$ cat config.mk
export PLATFORM = ihp-sg13g2
export DESIGN_NAME = fir_out_capture
export DESIGN_NICKNAME = d
export VERILOG_FILES = /design/src/rtl/fir_out_capture.sv
export SDC_FILE = /design/constraint.sdc
export NUM_CORES = 1
export LEC_CHECK = 0
export ABC_AREA = 1
export BUFFER_PORTS_ARGS = -buffer_cell sg13g2_buf_2
export CAP_MARGIN = 20
export CORE_MARGIN = 20
export CORE_UTILIZATION = 42
export CTS_CLUSTER_DIAMETER = 30
export DETAILED_ROUTE_END_ITERATION = 16
export GPL_TIMING_DRIVEN = 0
export PLACE_DENSITY_LB_ADDON = 0.25
export SYNTH_ARGS = -nofsm -noshare
export SYNTH_HDL_FRONTEND = slang
export SYNTH_SLANG_ARGS = --single-unit
export TNS_END_PERCENT = 10
$ cat constraint.sdc
create_clock -name clk -period 3.3 [get_ports clk]
set_clock_uncertainty 0.15 [all_clocks]
set_input_delay 0.165 -clock clk [delete_from_list [all_inputs] [get_ports clk]]
set_output_delay 0.165 -clock clk [all_outputs]
set_load 0.01 [all_outputs]
$ cat src/rtl/fir_out_capture.sv
// Hardware capture of one FIR output burst: buffers samples in a FWFT FIFO,
// tracks burst start/end and overflow, and serves them to a valid/ready reader.
module fir_out_capture #(
    parameter int DATA_INTE_WL = 4,
    parameter int DATA_FRAC_WL = 12,
    parameter int DEPTH        = 64,
    parameter int CNT_WL       = 16
) (
    input  logic                                   clk,
    input  logic                                   rst,
    input  logic                                   clear,
    input  logic                                   in_valid,
    input  logic signed [DATA_INTE_WL+DATA_FRAC_WL-1:0] data_in,
    output logic                                   rd_valid,
    input  logic                                   rd_ready,
    output logic signed [DATA_INTE_WL+DATA_FRAC_WL-1:0] rd_data,
    output logic                                   rd_last,
    output logic                                   burst_done,
    output logic                                   overflow,
    output logic [CNT_WL-1:0]                      sample_count
);

    localparam int DW = DATA_INTE_WL + DATA_FRAC_WL;
    localparam int AW = $clog2(DEPTH);

    localparam logic [AW-1:0]     PTR_ONE  = AW'(1);
    localparam logic [AW:0]       OCC_ONE  = (AW+1)'(1);
    localparam logic [AW:0]       OCC_FULL = (AW+1)'(DEPTH);
    localparam logic [CNT_WL-1:0] CNT_ONE  = CNT_WL'(1);
    localparam logic [CNT_WL-1:0] CNT_MAX  = '1;

    typedef enum logic [1:0] {
        IDLE    = 2'd0,
        CAPTURE = 2'd1,
        DONE    = 2'd2
    } state_e;

    state_e             state_q, state_d;
    logic [AW-1:0]      wr_ptr_q, wr_ptr_d;
    logic [AW-1:0]      rd_ptr_q, rd_ptr_d;
    logic [AW:0]        occ_q, occ_d;
    logic               overflow_q, overflow_d;
    logic [CNT_WL-1:0]  count_q, count_d;
    logic signed [DW-1:0] mem_q [DEPTH];

    logic full, empty, pop, wr_en, pop_en;

    assign full   = (occ_q == OCC_FULL);
    assign empty  = (occ_q == '0);
    assign pop    = rd_valid && rd_ready;
    // A full FIFO still accepts a write when the head leaves in the same cycle.
    assign wr_en  = in_valid && (state_q != DONE) && (!full || pop) && !clear;
    assign pop_en = pop && !clear;

    assign rd_valid     = !empty;
    assign rd_data      = rd_valid ? mem_q[rd_ptr_q] : '0;
    assign overflow     = overflow_q;
    assign sample_count = count_q;

    // ---------------- FSM: state register ----------------
    always_ff @(posedge clk or negedge rst) begin
        // NOTE: sequential state uses non-blocking assignment so every register
        // samples the pre-edge values regardless of process ordering.
        if (!rst) state_q <= IDLE;
        else      state_q <= state_d;
    end

    // ---------------- FSM: next state ----------------
    always_comb begin
        // NOTE: default assignment first so no path leaves state_d unassigned (no latch).
        state_d = state_q;
        if (clear) begin
            state_d = IDLE;
        end else begin
            unique case (state_q)
                IDLE:    if (in_valid) state_d = CAPTURE;
                CAPTURE: if (!in_valid) state_d = DONE;
                DONE:    if (empty || (pop && occ_q == OCC_ONE)) state_d = IDLE;
                default: state_d = IDLE;
            endcase
        end
    end

    // ---------------- FSM: outputs ----------------
    always_comb begin
        burst_done = (state_q == DONE);
        rd_last    = rd_valid && (state_q == DONE) && (occ_q == OCC_ONE);
    end

    // ---------------- FIFO pointers, occupancy, flags ----------------
    always_comb begin
        wr_ptr_d   = wr_ptr_q;
        rd_ptr_d   = rd_ptr_q;
        occ_d      = occ_q;
        overflow_d = overflow_q;
        count_d    = count_q;
        if (clear) begin
            wr_ptr_d   = '0;
            rd_ptr_d   = '0;
            occ_d      = '0;
            overflow_d = 1'b0;
            count_d    = '0;
        end else begin
            // DEPTH is a power of two, so pointers wrap by plain overflow.
            if (wr_en)  wr_ptr_d = wr_ptr_q + PTR_ONE;
            if (pop_en) rd_ptr_d = rd_ptr_q + PTR_ONE;
            unique case ({wr_en, pop_en})
                2'b10:   occ_d = occ_q + OCC_ONE;
                2'b01:   occ_d = occ_q - OCC_ONE;
                default: occ_d = occ_q;
            endcase
            if (in_valid && !wr_en) overflow_d = 1'b1;
            if (wr_en) begin
                if (state_q == IDLE)       count_d = CNT_ONE;
                else if (count_q != CNT_MAX) count_d = count_q + CNT_ONE;
            end
        end
    end

    always_ff @(posedge clk or negedge rst) begin
        if (!rst) begin
            wr_ptr_q   <= '0;
            rd_ptr_q   <= '0;
            occ_q      <= '0;
            overflow_q <= 1'b0;
            count_q    <= '0;
        end else begin
            wr_ptr_q   <= wr_ptr_d;
            rd_ptr_q   <= rd_ptr_d;
            occ_q      <= occ_d;
            overflow_q <= overflow_d;
            count_q    <= count_d;
        end
    end

    // NOTE: storage is deliberately not reset; empty pointers/occupancy make
    // stale contents unobservable, and rd_data is forced to 0 when empty.
    always_ff @(posedge clk) begin
        if (wr_en) mem_q[wr_ptr_q] <= data_in;
    end

endmodule

; Word-level counts from Yosys, hierarchy flattened
; Memory sizes are Yosys's and may differ from the RTL's.
; Index checks and enable logic that the tools add are counted.
[classes]
add_sub_neg = 5
n_eq_ne = 11
n_mux = 20
n_reduce_logical = 24
[ops]
columns = cell, count
row1 = 2-to-1 mux 16 bit, 5
row2 = 2-to-1 mux 6 bit, 4
row3 = adder 16 x 1 -> 16 bit (second input constant), 1
row4 = != test 16 bit (second input constant), 1
row5 = one-hot mux 7 bit (2 select lines), 1
row6 = adder 6 x 1 -> 6 bit (second input constant), 2
row7 = logical AND 1 bit, 9
row8 = 2-to-1 mux 2 bit, 4
row9 = adder 7 x 1 -> 7 bit (second input constant), 1
row10 = equality test 7 x 1 -> 1 bit (second input constant), 1
row11 = equality test 7 bit (second input constant), 1
row12 = logical NOT 7 bit, 1
row13 = 2-to-1 mux 7 bit, 1
row14 = subtractor 7 x 1 -> 7 bit (second input constant), 1
row15 = != test 3 bit (second input constant), 2
row16 = one-hot mux 2 bit (3 select lines), 1
row17 = nonzero test 2 bit, 3
row18 = nonzero test 3 bit, 2
row19 = equality test 2 x 1 -> 1 bit (second input constant), 2
row20 = equality test 2 bit (second input constant), 2
row21 = logical NOT 1 bit, 4
row22 = 2-to-1 mux 1 bit, 4
row23 = != test 3 x 2 -> 1 bit (second input constant), 1
row24 = AND reduction 3 bit, 1
row25 = 4 further kinds, 5
[totals]
register_bits = 38
ramBits = 1024
inputBits = 21
output_inout_bits = 36
wordCells = 67
memories = 1
[mem_list]
columns = memory, words, width, read_ports, rd_clocked_by_memory_dff, wr, line
row1 = mem_q, 64, 16, 1, 0, 1, 44  ; logic signed [DW-1:0] mem_q [DEPTH];

; Longest topological paths before layout
; Gate-level depths: netlist of the first run.
[logic_depth]
word_depth = 10
depth_mapped = 18
ltp_nobuf = 15

; Least setup slack after synthesis of the first run
; Ideal clock, no wire load.
[synth_timing]
path_type = register -> register
startpoint = register count_q[0], in the netlist sample_count[0]
endpoint = register count_q[9], in the netlist sample_count[9]
setup_time_ns = 0.119
t_arrival_ns = 1.482
required_ns = 3.031
slack_ns = 1.549
path_stages_with_launch = 16
path_buffers = 5
path_cell_list = dfrbpq_1 buf_8 nand2_2 nor3_2 nand4_1 buf_4 nor3_2 nand4_1 nor3_2 nand3_1 buf_4 nand2_2 buf_8 buf_16 nand2_2 nand2_2
[synth_between]
elab_chain_cells = 5
elab_cells_between_ends = 8
classes_between = add/sub (1) / eq/ne (1) / mux (4) / reduce/logical (2)
[synth_rtl]
columns = item, line
row1 = "start, declared", 43  ; logic [CNT_WL-1:0] count_q, count_d;
row2 = "start signal, assigned", 132  ; count_q <= count_d;
row3 = adder 16 x 1 -> 16 bit, 115  ; else if (count_q != CNT_MAX) count_d = count_q + CNT_ONE;
row4 = 2-to-1 mux 16 bit, 115
row5 = 2-to-1 mux 16 bit, 114  ; if (state_q == IDLE) count_d = CNT_ONE;
row6 = 2-to-1 mux 16 bit, 113  ; if (wr_en) begin
row7 = 2-to-1 mux 16 bit, 97  ; if (clear) begin
; Several ways; a longest one is shown, not always the timed one. The select of a mux whose other input is x is not followed.
; A chain may end at the register's enable or synchronous reset.

; Worst setup path in the final report of the first run
[layout_timing]
startpoint = register rd_ptr_q[4]
endpoint = output rd_data[7]
[layout_between]
elab_chain_cells = 2
[layout_rtl]
columns = item, line
row1 = "start, declared", 40  ; logic [AW-1:0] rd_ptr_q, rd_ptr_d;
row2 = "start signal, assigned", 129  ; rd_ptr_q <= rd_ptr_d;
row3 = memory (64 x 16 bit), -
row4 = 2-to-1 mux 16 bit, 56  ; assign rd_data = rd_valid ? mem_q[rd_ptr_q] : '0;
row5 = "end, declared", 16  ; output logic signed [DATA_INTE_WL+DATA_FRAC_WL-1:0] rd_data,
; Every way passes these cells.

==> results of run 1 <==
## cell type report
cell class | count | area [sq um] | area share (%)
Buffer | 608 | 5380 | 4.25
Clock inverter | 199 | 1300 | 1.02
Sequential cell | 1062 | 52000 | 41.1
Clock buffer | 442 | 19500 | 15.4
Tie cell | 1024 | 7430 | 5.86
Timing Repair Buffer | 580 | 6040 | 4.77
Antenna cell | 4 | 21.8 | 0.0172
Multi-Input combinational cell | 3828 | 33400 | 26.3
Inverter | 287 | 1580 | 1.25
## synth_stat cells, types with 2 or more instances
cell type and instances:
sg13g2_nor2b_1 21, sg13g2_mux2_1 33, sg13g2_nor2_1 117, sg13g2_a22oi_1 78, sg13g2_buf_1 416, sg13g2_nand2b_1 218
sg13g2_nor3_1 63, sg13g2_nand3_1 294, sg13g2_nand2_2 13, sg13g2_o21ai_1 1309, sg13g2_dfrbpq_1 1062, sg13g2_nand4_1 37
sg13g2_a21o_1 23, sg13g2_inv_1 285, sg13g2_buf_2 186, sg13g2_and2_1 11, sg13g2_a21oi_1 335, sg13g2_buf_4 6
sg13g2_and3_1 10, sg13g2_a221oi_1 28, sg13g2_nand3b_1 4, sg13g2_xnor2_1 2, sg13g2_nand2_1 1215, sg13g2_nor4_1 13
sg13g2_nor3_2 4, sg13g2_buf_8 2
## critical path, stage by stage, from the launching register on
cell	delay, ps
sg13g2_dfrbpq_2	320
sg13g2_inv_1	70
sg13g2_buf_1	200
sg13g2_buf_4	250
sg13g2_buf_1	260
sg13g2_buf_4	260
sg13g2_buf_1	210
sg13g2_buf_2	250
sg13g2_nand3b_1	220
sg13g2_and3_1	130
sg13g2_nor3_2	270
sg13g2_buf_2	170
## registers in the layout, summed over array words and instances, names as in the netlist
name and count:
mem_q 1024, wr_ptr_q 6, state_q 2, rd_ptr_q 6, sample_count 16, occ_q 7
overflow 1
## final timing paths
| check | cells past startpoint | to |
|---|---|---|
| min in group clk | 2 | mem_q[57][1]$_DFFE_PP_ |
| hold / removal | 2 | rd_ptr_q[1]$_DFFE_PN0P_ |
| setup / recovery | 11 | rd_data[7] |
| hold reg to reg | 2 | mem_q[57][1]$_DFFE_PP_ |
| setup reg to reg | 12 | mem_q[15][12]$_DFFE_PP_ |
| max in group asynchronous | 4 | state_q[0]$_DFFE_PN0P_ |
## cell families after synthesis
logic type	share of synthesized area, %
xor gates and xnor gates	0.0317
and+or+nand+nor	17.6
AOI/OAI and AO/OA	18.0
other	0.00792
DFF	56.7
muxes	0.653
buffers and inverters	7.05
## per-layer routing
metal	track usage, %	vias to the layer above
Metal5	3.26	-
Metal4	7.91	1367
Metal3	33.3	5909
Metal2	40.1	26300
Metal1	-	23400
## power by group through the flow
stage / logic (mW) / registers (mW) / clock network (mW)
global placement: 4.15 / 18.4 / 0
finish: 5.61 / 18.3 / 26.0
CTS: 5.17 / 18.3 / 25.7
detailed placement: 4.73 / 18.4 / 0
floorplan: 1.80 / 18.4 / 0
global route: 5.53 / 18.3 / 26.4
## through the flow
stage	setup slack (ps)	area (sq um)	total power [mW]
after CTS	-68.4	126000	49.2
after detailed placement	-1390	103000	23.2
after global placement	-676	99600	22.6
after global routing	-25.0	127000	50.3
after floorplan	1550	99100	20.2
final	-83.4	127000	49.9
## timing repair
item	CTS	global route
endpoints found under the setup margin	17	16
gates resized for setup	455	78
pin swaps	25	32
endpoints found under the hold margin	23	0
hold buffers	12	0
setup buffers	2	0
==> results.md, run 1 <==
- Aggregate routed wire length: 431 mm
- Share of final-layout standard cells stronger than drive strength 1: 13.7%
- Via Count: 57000
- Setup slack, reg-to-reg: 330 ps
- Flip-flop cell with the highest count after synthesis: sg13g2_dfrbpq_1
- Overall routing resource usage: 20.9%
- Clock-pin transition on the worst setup and hold timing paths: 20 ps
- Outcome: complete, but fails checks
- Power per cell area: 394 nW/um^2
- Core outline area: 215000 sq um
- Starting utilization of the core area: 42.6%
- Number of fillers in the final layout: 11100
- Slew of the pin with the lowest slew margin: 981 ps
- Placed cell count: 7378
- Reported net switching power: 11.3 mW
- Netlist area before placement: 91700 sq um
- Number of rows created at floorplan: 122
- Top cell type by total area after synthesis: sg13g2_dfrbpq_1
- Routed wl Metal3: 180 mm
- Worst setup path start: rd_ptr_q[4]$_DFFE_PN0P_
- Post-synthesis cell count: 5789
- Routed Metal4 length: 78.3 mm
- Tapcells inserted: 0
- Total number of nets in the final design: 7817
- Number of register bits inferred by synthesis: 1062
- Fmax: 0.296 GHz
- Detailed placement HPWL: 330 mm
- Leftover overflow at the end of global routing: 0
- Violations in the final reports: fanout limit, setup timing
- Share of the yosys chip area belonging to registers: 56.7%
- Area added between synthesis and finish: 38.2%
- Clock root buffer: sg13g2_buf_16
- CTS tree: done
- Mean cell area of the mapped netlist: 15.8 sq um
- Horizontal die dimension: 507 um
- Share of the cycle needed by the critical path after routing: 103%
- # Max-Cap Violations: 0
- CTS Buf Count: 405
- First-pass DRT Iterations: 5
- Die span in y: 507 um
- I/O pin count: 57
- Leak: 6530 nW
- Int Pwr: 38.7 mW
- Max-fanout violation count: 2
- Max-Slew Margin vs Limit: 60.9%
- Initial detailed-routing violation count: 8217
- Metal2 wire length: 145 mm
- Final routed wire length divided by cell count: 53.6 um
- Clock power share: 52.1%
- Minimum hold slack: 129 ps
- Number of levels the H-tree was split into: 6
- Total count of max-transition violations in the final report: 0
- R2R Path Start: wr_ptr_q[1]$_DFFE_PN0P_
- Clock Latency Late Sink: 430 ps
- Most frequent cells in the layout: sg13g2_o21ai_1, sg13g2_nand2_1, sg13g2_dfrbpq_1
- CTS Sinks: 1062
- Final routed DRC violation total: 0
- Final total negative setup slack: -201 ps
- Most common cell after layout, fill and taps aside: sg13g2_o21ai_1
- Switching Share: 22.6%
- Synth warnings: 1
- Part of the total power dissipated in combinational logic: 11.2%
- Die area: 257000 sq um
- Type of element launching the critical path: flop
- Final core utilization: 58.8%
- Post-route worst setup slack: -83.4 ps
- Classification of the worst-slack hold path: in -> async
- Share of Yosys cell area claimed by the top area cell type: 56.7%
- Arrival @ worst endpoint: 3070 ps
- Number of endpoints with negative hold slack in the final report: 0
- Number of nets still failing antenna checks after routing: 0
- RSZ-0062 raised after global routing: yes
- Via count of the first global-routing pass: 50500
- Final critical path time including I/O delays and setup: 3380 ps
- CP Data Required Time: 2980 ps
- Cell variety after synth: 30
- Antenna violations before repair: 4
- Setup-failing EPs final: 5
- Port Buffer Count: 55
- Final weighted congestion in routability-driven placement: 0.646
- Largest net degree at the start of global routing: 17
- Critical setup path kind: reg -> out
- Worst-path fanout max: 8
- Critical path endpoint category: primary output
- DR vias/cell: 7.10
- Max Buffers Root-to-Sink: 4
- Global-route wire length before repair: 550 mm
- Reg power frac: 36.7%
- Biggest area contributors in the synthesized netlist: sg13g2_dfrbpq_1, sg13g2_o21ai_1, sg13g2_nand2_1
- Largest vdd supply drop: 12.6 mV
- Finished Layout Cells: 8034
- Highest Signal Layer: Metal5
Power figures use the tool's default switching activity.
==> run 2: changes to the inputs <==
- ABC_AREA: 1 -> unset
==> run 2 against run 1 <==
Against the previous run: the flow finishes with violations (fanout limit); largest power group unchanged; synthesized cell count decreased by 44%; first-iteration DRC count decreased by 72%; maximum frequency increased by 7.0%; final cell count decreased by 35%; worst setup slack improved by 220 ps; synthesized area increased by 1.2%; sequential cell count unchanged; total power decreased by 5.6%; combinational power decreased by 33%.
==> results.md, run 2 <==
- Area added between synthesis and finish: 33.9%
- Share of the cycle needed by the critical path after routing: 95.8%
- Routed wl Metal3: 126 mm
- Horizontal die dimension: 510 um
- Largest vdd supply drop: 15.2 mV
- Metal2 wire length: 130 mm
- Number of register bits inferred by synthesis: 1062
- Flip-flop cell with the highest count after synthesis: sg13g2_dfrbpq_1
- Overall routing resource usage: 13.1%
- Critical setup path kind: reg -> out
- Classification of the worst-slack hold path: reg -> reg
- RSZ-0062 raised after global routing: yes
- Violations in the final reports: fanout limit
- Most frequent cells after synthesis: sg13g2_dfrbpq_1, sg13g2_mux2_1, sg13g2_mux4_1, sg13g2_buf_1, sg13g2_buf_8
- Leftover overflow at the end of global routing: 0
- Die area: 260000 sq um
- Power per cell area: 379 nW/um^2
- Finished Layout Cells: 5212
- CP Data Required Time: 2980 ps
- Starting utilization of the core area: 42.5%
- Clock root buffer: sg13g2_buf_16
- Number of nets still failing antenna checks after routing: 0
- Max Buffers Root-to-Sink: 4
- Max-Slew Margin vs Limit: 71.7%
- Aggregate routed wire length: 267 mm
- Antenna violations before repair: 5
- Number of fillers in the final layout: 10300
- Final weighted congestion in routability-driven placement: 0.461
- Routed Metal4 length: 10.8 mm
- Leak: 7090 nW
- Fmax: 0.316 GHz
- Cell variety after synth: 37
- Mean cell area of the mapped netlist: 28.6 sq um
- Global-route wire length before repair: 354 mm
- Total count of max-transition violations in the final report: 0
- Initial detailed-routing violation count: 2319
- Total number of nets in the final design: 5013
- Share of final-layout standard cells stronger than drive strength 1: 17.8%
- Critical path endpoint category: primary output
- Number of rows created at floorplan: 123
- Biggest area contributors in the synthesized netlist: sg13g2_dfrbpq_1, sg13g2_mux2_1, sg13g2_mux4_1
- Final core utilization: 56.9%
- Final critical path time including I/O delays and setup: 3160 ps
- Number of endpoints with negative hold slack in the final report: 0
- I/O pin count: 57
- Most frequent cells in the layout: sg13g2_dfrbpq_1, sg13g2_mux2_1, sg13g2_tiehi
- Worst-path fanout max: 8
- Launch instance of the worst min-delay path: state_q[1]$_DFFE_PN0P_
- Port Buffer Count: 38
- Detailed placement HPWL: 205 mm
- Outcome: complete, but fails checks
- Via count of the first global-routing pass: 33800
- Max-fanout violation count: 1
- Top cell type by total area after synthesis: sg13g2_dfrbpq_1
- Most common cell after layout, fill and taps aside: sg13g2_dfrbpq_1
- Dominant cell by count in the synthesized netlist: sg13g2_dfrbpq_1
- Clock Latency Late Sink: 430 ps
- Design Area, Final: 124000 sq um
- CTS tree: done
- Final Total Pwr: 47.1 mW
- Type of element launching the critical path: flop
- CTS Buf Count: 389
- DR vias/cell: 6.33
- Setup-failing EPs final: 0
- Slew of the pin with the lowest slew margin: 710 ps
- Worst setup path start: rd_ptr_q[1]$_DFFE_PN0P_
- Clock-pin transition on the worst setup and hold timing paths: 20 ps
- Netlist area before placement: 92800 sq um
- Share of the yosys chip area belonging to registers: 56.1%
- Number of levels the H-tree was split into: 6
- Core outline area: 218000 sq um
- Post-synthesis cell count: 3243
- Placed cell count: 4579
- First-pass DRT Iterations: 5
- Max reg flops: 1024
- Minimum hold slack: 133 ps
- Largest net degree at the start of global routing: 17
- Register name with the most flops: mem_q
- R2R Path Start: occ_q[2]$_DFFE_PN0P_
- CTS Sinks: 1062
- Die span in y: 510 um
- Tapcells inserted: 0
- Final routed wire length divided by cell count: 51.3 um
- Synth warnings: 1
- Share of Yosys cell area claimed by the top area cell type: 56.1%
- # Max-Cap Violations: 0
- Via Count: 33000
- Final routed DRC violation total: 0
- Arrival @ worst endpoint: 2850 ps
- Area post-placement: 103000 sq um
## run 2: final cells by class
cell class	instances	area [sq um]	share of cell area, %
flip-flops and latches	1062	52000	41.9
multi-input cells	1773	34500	27.7
clock buffers	444	19200	15.5
tie cells	1024	7430	5.98
plain buffers	394	6430	5.18
repair buffers	335	3420	2.76
clock inverters	166	1130	0.908
inverters	13	74.4	0.0599
diodes	1	5.44	0.00438
## run 2: report_power, final
part           total [mW]  internal (mW)  switching [mW]
clock                25.4           18.8            6.59
sequential           17.9           17.8           0.102
combinational        3.77           1.74            2.03
total                47.1           38.4            8.73
## run 2: layer usage
layer / global-route usage [%] / part of all wire (%)
Metal4: 0.597 / 4.1
Metal5: 0.0195 / 0.21
Metal2: 29.8 / 49
Metal3: 22.5 / 47
## run 2: timing repair
item | 4_1_cts | 5_1_grt
endpoints found under the hold margin | 49 | 0
setup buffers | 1 | 0
gates resized for setup | 163 | 33
hold buffers | 21 | 0
pin swaps | 5 | 5
endpoints found under the setup margin | 21 | 14
## run 2: path summary, 6_finish.rpt
check / cells past startpoint / end / slack (ps)
worst min-delay path: 1 / state_q[0]$_DFFE_PN0P_ / 130
max in group asynchronous: 5 / sample_count[6]$_DFFE_PN0P_ / 1870
worst max register to register: 14 / mem_q[38][5]$_DFFE_PP_ / 560
min in group asynchronous: 2 / rd_ptr_q[5]$_DFFE_PN0P_ / 200
worst min register to register: 1 / state_q[0]$_DFFE_PN0P_ / 130
worst max-delay path: 13 / rd_data[14] / 140
## run 2: worst max-delay path: stages, from the launching register on
cell,delay [ps]
sg13g2_dfrbpq_1,160
sg13g2_buf_2,120
sg13g2_buf_2,190
sg13g2_buf_8,160
sg13g2_buf_4,170
sg13g2_buf_8,160
sg13g2_buf_2,170
sg13g2_buf_4,210
sg13g2_buf_2,180
sg13g2_buf_4,210
sg13g2_a21oi_2,140
sg13g2_a22oi_1,210
sg13g2_nand2_2,190
sg13g2_buf_2,130
## run 2: kinds of logic after synthesis
kind of cell | Yosys count | synth area share [%]
muxes | 1346 | 32.8
DFF | 1062 | 56.1
buffers and inverters | 407 | 6.83
and+or+nand+nor | 297 | 2.86
AOI/OAI and AO/OA | 115 | 1.19
xor gates and xnor gates | 15 | 0.235
other | 1 | 0.00782
## run 2: through the flow
step | setup WS [ps] | TNS, ps
finish | 138 | 0
CTS | -24.0 | -34.4
floorplan | 1600 | 0
detailed placement | -2060 | -28730
global route | -12.3 | -21.8
global placement | 121 | 0
==> run 3: changes to the inputs <==
- CORE_MARGIN: 20 -> unset
- clock period: 3.3 -> 3.06 ns (I/O delays scaled with it)
==> run 3 against run 2 <==
Against the previous run: clock power up 7%; largest cell class unchanged; the flow still finishes with violations (fanout limit); total power up 7.7%; final cell count up 0.19%; combinational power up 11%.
==> results.md, run 3 (synthesis gave the netlist of run 2 again) <==
- Number of nets still failing antenna checks after routing: 0
- Overall routing resource usage: 13.2%
- Clock-pin transition on the worst setup and hold timing paths: 20 ps
- RSZ-0062 raised after global routing: yes
- Core outline area: 218000 sq um
- Slew of the pin with the lowest slew margin: 752 ps
- CP Data Required Time: 2760 ps
- Share of final-layout standard cells stronger than drive strength 1: 17.6%
- Number of endpoints with negative hold slack in the final report: 0
- Largest vdd supply drop: 8.47 mV
- Sequence of cells on the critical path: buf_2 > buf_4 > buf_4 > buf_8 > buf_2 > buf_4 > buf_1 > buf_4 > o21ai_1 > a22oi_1 > nand2_2 > buf_2
- Leftover overflow at the end of global routing: 0
- Setup-failing EPs final: 0
- Final weighted congestion in routability-driven placement: 0.463
- Type of element launching the critical path: flop
- Largest net degree at the start of global routing: 17
- FF-to-FF End: mem_q[38][12]$_DFFE_PP_
- Via count of the first global-routing pass: 34000
- I/O pin count: 57
- CTS Sinks: 1062
- Final total negative setup slack: 0 ps
- Port Buffer Count: 38
- Max Buffers Root-to-Sink: 4
- Initial detailed-routing violation count: 2215
- Routed wl Metal3: 126 mm
- Horizontal die dimension: 505 um
- Die area: 255000 sq um
- Metal2 wire length: 127 mm
- Max-fanout violation count: 2
- Critical setup path kind: reg -> out
- Most frequent cells in the layout: sg13g2_dfrbpq_1, sg13g2_mux2_1, sg13g2_tiehi
- Tapcells inserted: 0
- R2r worst-path depth: 14
- Worst-path fanout max: 9
- Power per cell area: 407 nW/um^2
- Die span in y: 505 um
- Final routed wire length divided by cell count: 50.6 um
- Register name with the most flops: mem_q
- Final Total Pwr: 50.8 mW
- Aggregate routed wire length: 264 mm
- First-pass DRT Iterations: 5
- DR vias/cell: 6.28
- Antenna violations before repair: 5
- Peak per-stage delay on the critical path: 230 ps
- Critical path endpoint category: primary output
- CTS Buf Count: 396
- R2R Path Start: occ_q[5]$_DFFE_PN0P_
- Area post-placement: 103000 sq um
- Outcome: complete, but fails checks
- Global-route wire length before repair: 353 mm
- Most common cell after layout, fill and taps aside: sg13g2_dfrbpq_1
- Routed Metal4 length: 10.9 mm
- Clock Latency Late Sink: 430 ps
- Detailed placement HPWL: 203 mm
- Leak: 7070 nW
- Via Count: 32800
- Max reg flops: 1024
- Classification of the worst-slack hold path: in -> async
- Final core utilization: 57.2%
- Arrival @ worst endpoint: 2640 ps
- Setup slack, reg-to-reg: 350 ps
- Fmax: 0.340 GHz
- Cell with the largest stage delay on the worst path: sg13g2_a22oi_1
- Max-Slew Margin vs Limit: 70.0%
- Area added between synthesis and finish: 34.6%
- Final routed DRC violation total: 0
- Final critical path time including I/O delays and setup: 2940 ps
- # Max-Cap Violations: 0
- Highest Signal Layer: Metal5
- Design Area, Final: 125000 sq um
- Total number of nets in the final design: 5027
- Clock root buffer: sg13g2_buf_16
- Share of the cycle needed by the critical path after routing: 96.2%
- CTS tree: done
- Violations in the final reports: fanout limit
- Most used cell, CP: sg13g2_buf_4
- Number of levels the H-tree was split into: 6
- Total count of max-transition violations in the final report: 0
- Number of rows created at floorplan: 123
- Starting utilization of the core area: 42.5%
-- run 3: cell types whose count changed in the layout (fill, tap and decap cells not counted), sizes merged --
cell       before   now
antennanp       1     2
buf          1152  1154
inv           179   186
-- run 3: stage by stage --
step | worst slack [ps] | hold slack, ps | std cells
6_report | 115 | 128 | 5222
3_3_place_gp | -48.1 | 115 | 4304
2_1_floorplan | 1360 | 100 | 4266
3_5_place_dp | -2290 | 120 | 4579
4_1_cts | -4.02 | 52.3 | 5213
5_1_grt | -35.3 | 65.7 | 5220
-- run 3: final cells by class --
cell class                 instances  area, sq um
buffer                           394         6760
timing repair buffer             342         3860
sequential                      1062        52000
inverter                          13         74.4
fill                           10300        93400
clock buffer                     439        19100
tie                             1024         7430
antenna                            2         10.9
clock inverter                   173         1140
multi-input combinational       1773        34500
-- run 3: timing repair --
item	in CTS	in global routing
gates resized for setup	253	37
endpoints found under the setup margin	21	15
hold buffers	21	0
endpoints found under the hold margin	59	0
pin swaps	8	9
setup buffers	1	7
-- run 3: worst max-delay path: cells and delay by family, from the launching register on --
family	cells	cell delay, ps
AOI/OAI and AO/OA	2	360
buffers and inverters	9	1520
DFF	1	180
and+or+nand+nor	1	140
-- run 3: per-layer routing --
layer | global-route usage (%) | up-vias
Metal1 | - | 15900
Metal2 | 29.5 | 16000
Metal3 | 22.6 | 880
Metal4 | 1.03 | 34
Metal5 | 0.153 | -
-- run 3: how the worst max path moves through the flow --
stage | from | end | slack, ps | cells after the start
5_1_grt | rd_ptr_q[3]$_DFFE_PN0P_ | rd_data[12] | -40 | 12
3_5_place_dp | rd_ptr_q[2]$_DFFE_PN0P_ | rd_data[15] | -2290 | 14
2_1_floorplan | occ_q[2]$_DFFE_PN0P_ | mem_q[13][15]$_DFFE_PP_ | 1360 | 12
4_1_cts | rd_ptr_q[0]$_DFFE_PN0P_ | rd_data[0] | -4 | 12
6_report | rd_ptr_q[3]$_DFFE_PN0P_ | rd_data[12] | 120 | 12
3_3_place_gp | rd_ptr_q[2]$_DFFE_PN0P_ | rd_data[15] | -50 | 9
-- run 3: report_power, final --
group / total [mW] / internal [mW] / switching [mW]
Sequential: 19.3 / 19.2 / 0.112
Clock: 27.2 / 20.2 / 7.08
Combinational: 4.19 / 1.98 / 2.21
